==> src/rtl/rle_compress_if.sv <==
// Word-in / run-length-out streaming bus for the bit-serial run-length encoder.
interface rle_compress_if;
    logic [15:0] in_data;
    logic        in_valid;
    logic        in_last;
    logic        in_ready;
    logic [15:0] out_data;
    logic        out_valid;
    logic        out_last;
    logic        out_ready;

    modport master (
        output in_data, in_valid, in_last, out_ready,
        input  in_ready, out_data, out_valid, out_last
    );

    modport slave (
        input  in_data, in_valid, in_last, out_ready,
        output in_ready, out_data, out_valid, out_last
    );
endinterface

==> src/rtl/rle_compress.sv <==
// Bit-serial run-length encoder: scans 16-bit words LSB first and emits
// alternating 0-run / 1-run lengths, always starting with a run of 0s.
//
// state | meaning
// IDLE  | waiting for a word; in_ready high
// SHIFT | examining one bit per cycle from shreg
// SAT   | run hit 16'hFFFF; emitting the zero-length opposite-digit run
// FLUSH | stream ended; emitting the final run with out_last
module rle_compress (
    input  logic          clk,
    input  logic          rst,
    rle_compress_if.slave bus
);
    typedef enum logic [1:0] {IDLE, SHIFT, SAT, FLUSH} state_t;

    state_t      state, state_n;
    logic [15:0] shreg, shreg_n;
    logic [3:0]  bitcnt, bitcnt_n;
    logic        last_q, last_n;
    logic        cur, cur_n;
    logic [15:0] run_len, run_n;

    logic [15:0] out_data_q;
    logic        out_valid_q;
    logic        out_last_q;

    logic        slot_free;
    logic        bit_b;
    logic        adv;
    logic        emit;
    logic [15:0] emit_data;
    logic        emit_last;

    assign slot_free    = !out_valid_q || bus.out_ready;
    assign bit_b        = shreg[bitcnt];
    assign bus.in_ready = (state == IDLE);
    assign bus.out_data  = out_data_q;
    assign bus.out_valid = out_valid_q;
    assign bus.out_last  = out_last_q;

    always_comb begin
        state_n   = state;
        shreg_n   = shreg;
        bitcnt_n  = bitcnt;
        last_n    = last_q;
        cur_n     = cur;
        run_n     = run_len;
        adv       = 1'b0;
        emit      = 1'b0;
        emit_data = '0;
        emit_last = 1'b0;

        case (state)
            IDLE: begin
                if (bus.in_valid) begin
                    shreg_n  = bus.in_data;
                    last_n   = bus.in_last;
                    bitcnt_n = '0;
                    state_n  = SHIFT;
                end
            end
            SHIFT: begin
                if (bit_b == cur && run_len != 16'hFFFF) begin
                    run_n = run_len + 16'd1;
                    adv   = 1'b1;
                end else if (slot_free) begin
                    emit = 1'b1;
                    if (bit_b == cur) begin
                        // bit is not consumed; it is re-examined after SAT
                        emit_data = 16'hFFFF;
                        state_n   = SAT;
                    end else begin
                        emit_data = run_len;
                        cur_n     = ~cur;
                        run_n     = 16'd1;
                        adv       = 1'b1;
                    end
                end
            end
            SAT: begin
                if (slot_free) begin
                    emit      = 1'b1;
                    emit_data = '0;
                    run_n     = '0;
                    state_n   = SHIFT;
                end
            end
            FLUSH: begin
                if (slot_free) begin
                    emit      = 1'b1;
                    emit_data = run_len;
                    emit_last = 1'b1;
                    cur_n     = 1'b0;
                    run_n     = '0;
                    state_n   = IDLE;
                end
            end
            default: state_n = IDLE;
        endcase

        if (adv) begin
            bitcnt_n = bitcnt + 4'd1;
            if (bitcnt == 4'd15)
                state_n = last_q ? FLUSH : IDLE;
        end
    end

    always_ff @(posedge clk or posedge rst) begin
        if (rst) begin
            state       <= IDLE;
            shreg       <= '0;
            bitcnt      <= '0;
            last_q      <= 1'b0;
            cur         <= 1'b0;
            run_len     <= '0;
            out_data_q  <= '0;
            out_valid_q <= 1'b0;
            out_last_q  <= 1'b0;
        end else begin
            state   <= state_n;
            shreg   <= shreg_n;
            bitcnt  <= bitcnt_n;
            last_q  <= last_n;
            cur     <= cur_n;
            run_len <= run_n;
            if (emit) begin
                out_valid_q <= 1'b1;
                out_data_q  <= emit_data;
                out_last_q  <= emit_last;
            end else if (bus.out_ready) begin
                out_valid_q <= 1'b0;
            end
        end
    end
endmodule

==> src/flat_wrapper.sv <==
// flat-port wrapper written by rule: the top's interface ports become plain ports
module rle_compress_flat 
  (clk, rst, bus_in_data, bus_in_valid, bus_in_last, bus_out_ready, bus_in_ready, bus_out_data, bus_out_valid, bus_out_last);
  rle_compress_if bus_i ();
  input  logic clk;
  input  logic rst;
  input wire logic [$bits(bus_i.in_data)-1:0] bus_in_data;
  input wire logic [$bits(bus_i.in_valid)-1:0] bus_in_valid;
  input wire logic [$bits(bus_i.in_last)-1:0] bus_in_last;
  input wire logic [$bits(bus_i.out_ready)-1:0] bus_out_ready;
  output wire logic [$bits(bus_i.in_ready)-1:0] bus_in_ready;
  output wire logic [$bits(bus_i.out_data)-1:0] bus_out_data;
  output wire logic [$bits(bus_i.out_valid)-1:0] bus_out_valid;
  output wire logic [$bits(bus_i.out_last)-1:0] bus_out_last;
  assign bus_i.in_data = bus_in_data;
  assign bus_i.in_valid = bus_in_valid;
  assign bus_i.in_last = bus_in_last;
  assign bus_i.out_ready = bus_out_ready;
  assign bus_in_ready = bus_i.in_ready;
  assign bus_out_data = bus_i.out_data;
  assign bus_out_valid = bus_i.out_valid;
  assign bus_out_last = bus_i.out_last;
  rle_compress u_core (.clk(clk), .rst(rst), .bus(bus_i));
endmodule
==> config.mk <==
export PLATFORM = ihp-sg13g2
export DESIGN_NAME = rle_compress_flat
export DESIGN_NICKNAME = d
export VERILOG_FILES = /design/src/rtl/rle_compress_if.sv /design/src/rtl/rle_compress.sv /design/src/flat_wrapper.sv
export SDC_FILE = /design/constraint.sdc
export NUM_CORES = 1
export LEC_CHECK = 0
export BUFFER_PORTS_ARGS = -buffer_cell sg13g2_buf_2
export CAP_MARGIN = 30
export CORE_MARGIN = 17
export CORE_UTILIZATION = 59
export CTS_BUF_LIST = sg13g2_buf_4
export CTS_CLUSTER_DIAMETER = 200
export CTS_CLUSTER_SIZE = 7
export DETAILED_ROUTE_END_ITERATION = 12
export PLACE_DENSITY = 0.85
export REMOVE_ABC_BUFFERS = 1
export SLEW_MARGIN = 20
export SYNTH_ARGS = -nofsm -noshare
export SYNTH_HDL_FRONTEND = slang
export SYNTH_SLANG_ARGS = --single-unit
export TNS_END_PERCENT = 100
==> constraint.sdc <==
create_clock -name clk -period 2 [get_ports clk]
set_clock_uncertainty 0.2 [all_clocks]
set_input_delay 0.1 -clock clk [delete_from_list [all_inputs] [get_ports clk]]
set_output_delay 0.1 -clock clk [all_outputs]
set_load 0.005 [all_outputs]
; Word level (Yosys, flattened, before mapping)
; Cells that the tools add are included.
[classes]
eq_ne = 13
reduce_logical = 14
n_lt_le_gt_ge = 1
addsub = 2
bitwise_logic = 1
n_mux = 40
[ops]
columns = cell, count
row1 = $mux 16, 8
row2 = $pmux 16 s2, 2
row3 = $mux 2, 9
row4 = $add 16x1->16 const B, 1
row5 = $ne 16x16->1 const B, 1
row6 = $mux 1, 14
row7 = $mux 4, 3
row8 = $reduce_bool 2->1, 5
row9 = $pmux 2 s4, 1
row10 = $ne 2x1->1 const B, 3
row11 = $lt 4x5->1 const B, 1
row12 = $reduce_and 5->1, 1
row13 = $add 4x1->4 const B, 1
row14 = $bmux 1 s4, 1
row15 = $eq 2x2->1 const B, 2
row16 = $eq 4x4->1 const B, 1
row17 = $ne 2x2->1 const B, 2
row18 = $pmux 1 s2, 2
row19 = $reduce_and 2->1, 2
row20 = $reduce_and 4->1, 1
row21 = $ne 3x1->1 const B, 1
row22 = $ne 3x3->1 const B, 1
row23 = $eq 2x1->1 const B, 1
row24 = $logic_not 2->1, 1
row25 = 6 further kinds, 6
[totals]
output_inout_bits = 19
input_bits = 21
ff_bits = 58

; Longest topological paths before layout
[depth]
ltp_word = 9
ltp_mapped = 11
ltp_nobuf = 7

; Worst setup path after synthesis
; No wires, ideal clock.
[synth_path]
path_kind = flip-flop to flip-flop
startpoint = register u_core.bitcnt[0]
endpoint = register u_core.run_len[10]
n_path_buf = 3
path_slack_ps = 213
synth_period_minus_slack_ps = 1787
arrival_ps = 1459
stages_incl_launch_ff = 11
path_cell_list = dfrbpq_1 -> buf_8 -> buf_16 -> mux2_1 -> mux4_1 -> mux2_2 -> nand2_2 -> a221oi_1 -> buf_2 -> o21ai_1 -> o21ai_1
[synth_between]
elab_chain_len = 6
elab_cells_between_ends = 9
classes_between = eq/ne (3) / mux (4) / reduce/logical (2)
[synth_rtl]
columns = item, line_no
row1 = "start, declared", rle_compress.sv:18  ; logic [3:0] bitcnt, bitcnt_n;
row2 = "start signal, assigned", rle_compress.sv:122  ; bitcnt <= bitcnt_n;
row3 = $bmux 1 s4 *, rle_compress.sv:35  ; assign bit_b = shreg[bitcnt];
row4 = $mux 1 (implied by the code) *, rle_compress.sv:35
row5 = $eq 1x1->1 *, "rle_compress.sv:63, rle_compress.sv:68"
row6 = $logic_and 1x1->1, rle_compress.sv:63  ; if (bit_b == cur && run_len != 16'hFFFF) begin
row7 = "$ne 3x1->1 (no source line), or another cell as far along", --
row8 = $reduce_and 4->1 (no source line) / $pmux 16 s2 (equally long branches), --
row9 = "end signal, assigned", rle_compress.sv:125  ; run_len <= run_n;
row10 = "end, declared", rle_compress.sv:21  ; logic [15:0] run_len, run_n;
; Every way passes the cells marked *; elsewhere a longest branch is shown, timed or not. The select of a mux whose other input is x is not followed.
; A chain may end at the register's enable or synchronous reset.

; Worst setup path after layout
[layout_path]
startpoint = register u_core.bitcnt[0]
endpoint = register u_core.bitcnt[3]
[layout_between]
elab_chain_len = 9
elab_cells_between_ends = 13
classes_between = add/sub (1) / eq/ne (1) / mux (7) / reduce/logical (4)
[layout_rtl]
columns = item, line_no
row1 = $bmux 1 s4, rle_compress.sv:35
row2 = $mux 1 (implied by the code), rle_compress.sv:35
row3 = $eq 1x1->1, "rle_compress.sv:63, rle_compress.sv:68"
row4 = $mux 1, rle_compress.sv:68  ; if (bit_b == cur) begin
row5 = $mux 1, rle_compress.sv:66  ; end else if (slot_free) begin
row6 = $mux 1, rle_compress.sv:63
row7 = $mux 1, rle_compress.sv:53  ; case (state)
row8 = $reduce_bool 2->1 (no source line), --
row9 = $reduce_and 2->1 (no source line), --
; Parallel ways exist; a longest one is shown, timed or not. The select of a mux whose other input is x is not followed.

==> results_dict.tcl <==
set metrics [dict create \
    status "finished, violations left" \
    violations "fanout limit" \
    fin_hold_ws_ns 0.116 \
    hpwl_um 6610 \
    core_area_um2 8490 \
    clock_path_buffers 2 \
    slew_violations 0 \
    cts_buffers 17 \
    synth.cell_area_um2 5230 \
    grt_max_degree 17 \
    grt_pass1_vias 2426 \
    critPathMaxFanout 7 \
    gr-usage-all-layers 0.0853 \
    worst_ep_arrival_time_ns 1.86 \
    max-slew-margin-rel 0.898 \
    irDropWorstVdd_v 0.00750 \
    yosys_most_used_dff "dfrbpq_1" \
    cts-root-buf "buf_4" \
    rr_worst_depth 8 \
    antenna_cells 0 \
    cp_num_buf_inv 1 \
    hold_class "register to register" \
    reg2reg_from "u_core.bitcnt[0]$_DFFE_PP0P_" \
    finalPower_w 0.00470 \
    min-delay-start "u_core.bus.out_last$_DFFE_PP0P_" \
    cp_top_family "multiplexers" \
    p_leak_nw 179 \
    grt_pass1_wl_um 15400 \
    cap_violations 0 \
    first_pass_iters 4 \
    wl_per_cell_um 24.6 \
    clk_pin_slew_ns 0.04 \
    port_buffers 39 \
    areaGrowthSynthToFinish_pct 20.9 \
    nets 404 \
    cp_common_cell "mux2_1" \
    pwr_density_cell_nw_per_um2 744 \
    place_area_um2 5690 \
    multiInputGateArea_um2 2090 \
    synth.avg_cell_area_um2 18.4 \
    synth.distinct_cells 31 \
    clk-insertion-delay-late_ns 0.28 \
    startpoint_type "register" \
    final_cell_area_um2 6320 \
    drc 0 \
    hold_violations 0 \
    yosys_warnings 1 \
    drv_fanout 1 \
    dieArea_um2 16400 \
    fin_ws_ns 0.0997 \
    cp_num_cells 8 \
    fp-row-count 24 \
    start_util 0.616 \
    die_w_um 128 \
    pre_cts_ws_ns 0.0437 \
    tapCellCount 0 \
    tightest_slew_ns 0.257 \
    path_class "register to register" \
    period_share 0.950 \
    critPathMaxStageDelay_ns 0.23 \
    setup_viol_count_final 0 \
    wl_um 9520 \
    chipHeight_um 128 \
    route.vias.total 2400 \
    grt-ovfl-total 0 \
    via_per_inst 6.20 \
    postRouteAntennaNets 0 \
    synthCells 284 \
    rsz0062_at_grt "no" \
    cts_tree "done" \
    crit_slowest_cell "dfrbpq_2" \
    ys_ff_latch 58 \
    critPathLaunch "u_core.bitcnt[0]$_DFFE_PP0P_" \
    io_pins 40 \
    drt-initial-drc-count 142 \
    fillers 369 \
    hold_path_depth 2 \
    regArea_um2 2840 \
    h-tree-depth 4 \
    crit_path_end_kind "register" \
    postCtsSetupBuffers 0 \
    numClockSinks 58 \
    required_ns 1.96 \
    period_minus_slack_ns 1.90 \
    grt_antenna_before_repair 0 \
    path_cells "buf_2 -> mux2_1 -> mux4_1 -> mux2_2 -> and3_2 -> a21o_1 -> nand4_1 -> mux2_1" \
    gp_congestion 0.475 \
    seq_area_frac_synth 0.544 \
    drive_gt1_frac 0.171 \
    timing.fmax_ghz 0.526 \
]
[logic make-up (layout without fill, tap and decap cells)]
family                 Yosys count  after routing  synth area share
multiplexers                    33             33             0.123
AO/OA/AOI/OAI                   66             66             0.127
AND/OR/NAND/NOR                 88             88             0.147
XOR/XNOR                         1              1           0.00278
buffers and inverters           38            141            0.0569
flip-flops                      58             58             0.544
[path summary, 6_finish.rpt]
kind | slack (ns) | end
max | 0.1 | u_core.bitcnt[3]$_DFFE_PP0P_
min | 0.12 | u_core.bus.out_last$_DFFE_PP0P_
max reg2reg | 0.1 | u_core.bitcnt[3]$_DFFE_PP0P_
min reg2reg | 0.12 | u_core.bus.out_last$_DFFE_PP0P_
max in group asynchronous | 0.77 | u_core.run_len[12]$_DFFE_PP0P_
min in group asynchronous | 0.31 | u_core.bus.out_data[2]$_DFFE_PP0P_
[worst reg2reg max path, stage by stage, from the launching register on]
cell and delay (ns):
dfrbpq_2 0.23, buf_2 0.13, mux2_1 0.18, mux4_1 0.21
mux2_2 0.19, and3_2 0.15, a21o_1 0.16, nand4_1 0.17
mux2_1 0.16
[state kept, by name, summed over array words and instances (netlist names)]
signal / cells
u_core.bitcnt: 4
u_core.bus.out_data: 16
u_core.bus.out_last: 1
u_core.bus.out_valid: 1
u_core.cur: 1
u_core.last_q: 1
u_core.run_len: 16
u_core.shreg: 16
u_core.state: 2
[metrics by stage]
stage	setup TNS, ns	utilization	cells
3_5_place_dp	0	0.670	343
5_1_grt	0	0.744	387
6_report	0	0.744	387
3_3_place_gp	0	0.670	343
4_1_cts	0	0.743	387
2_1_floorplan	-0.731	-	269
[layout make-up]
cell class,count,share of cell area
timing repair buffer,95,0.156
multi-input combinational,188,0.330
inverter,23,0.0198
clock inverter,6,0.00517
clock buffer,17,0.0390
sequential,58,0.450
[layout by cell type, fill, tap and decap left out, types with 4 or more instances in the layout]
cell type and count:
a21oi_1 15, inv_1 29, a21o_1 5, nand2b_1 7, buf_1 30, nand2_1 23
nand4_1 8, dlygate4sd3_1 21, a22oi_1 20, nor3_1 4, nor2_1 19, and2_1 6
buf_4 19, mux2_1 30, nand3_1 6, buf_2 41, dfrbpq_1 57, o21ai_1 24
[cell usage after synthesis, types with 2 or more instances]
| master | number | area share |
|---|---|---|
| dfrbpq_1 | 58 | 0.54 |
| mux2_1 | 30 | 0.10 |
| o21ai_1 | 24 | 0.042 |
| inv_1 | 23 | 0.024 |
| nand2_1 | 23 | 0.032 |
| a22oi_1 | 20 | 0.042 |
| nor2_1 | 19 | 0.026 |
| a21oi_1 | 15 | 0.026 |
| buf_1 | 8 | 0.011 |
| nand4_1 | 8 | 0.017 |
| nand2b_1 | 7 | 0.012 |
| and2_1 | 6 | 0.010 |
| nand3_1 | 6 | 0.010 |
| a21o_1 | 5 | 0.012 |
| buf_2 | 5 | 0.0087 |
| nor3_1 | 4 | 0.0069 |
| nand3b_1 | 3 | 0.0073 |
| nor2b_1 | 3 | 0.0052 |
| and3_1 | 2 | 0.0049 |
| mux4_1 | 2 | 0.015 |
| nor4_1 | 2 | 0.0042 |
| or2_1 | 2 | 0.0035 |
[repair_timing]
action                                  in CTS  in global routing
hold endpoints to repair                    24                  0
hold buffers                                21                  0
endpoints found under the setup margin       0                 33
gates resized for setup                      0                  3
[per-layer routing]
metal   vias to the layer above  GRT usage  routed length, um
Metal2                     1086      0.219               5070
Metal1                     1244          -                  -
Metal3                       67      0.131               4010
Metal4                        3    0.00174                419
Metal5                        -          0                 21
[where the power goes]
part           internal (W)  switching, W  total (W)
clock network      0.000317      0.000277   0.000594
registers           0.00210      0.000194    0.00230
logic              0.000867      0.000945    0.00181
total               0.00329       0.00142    0.00470
Note: power is estimated with default switching activity, not from simulation.
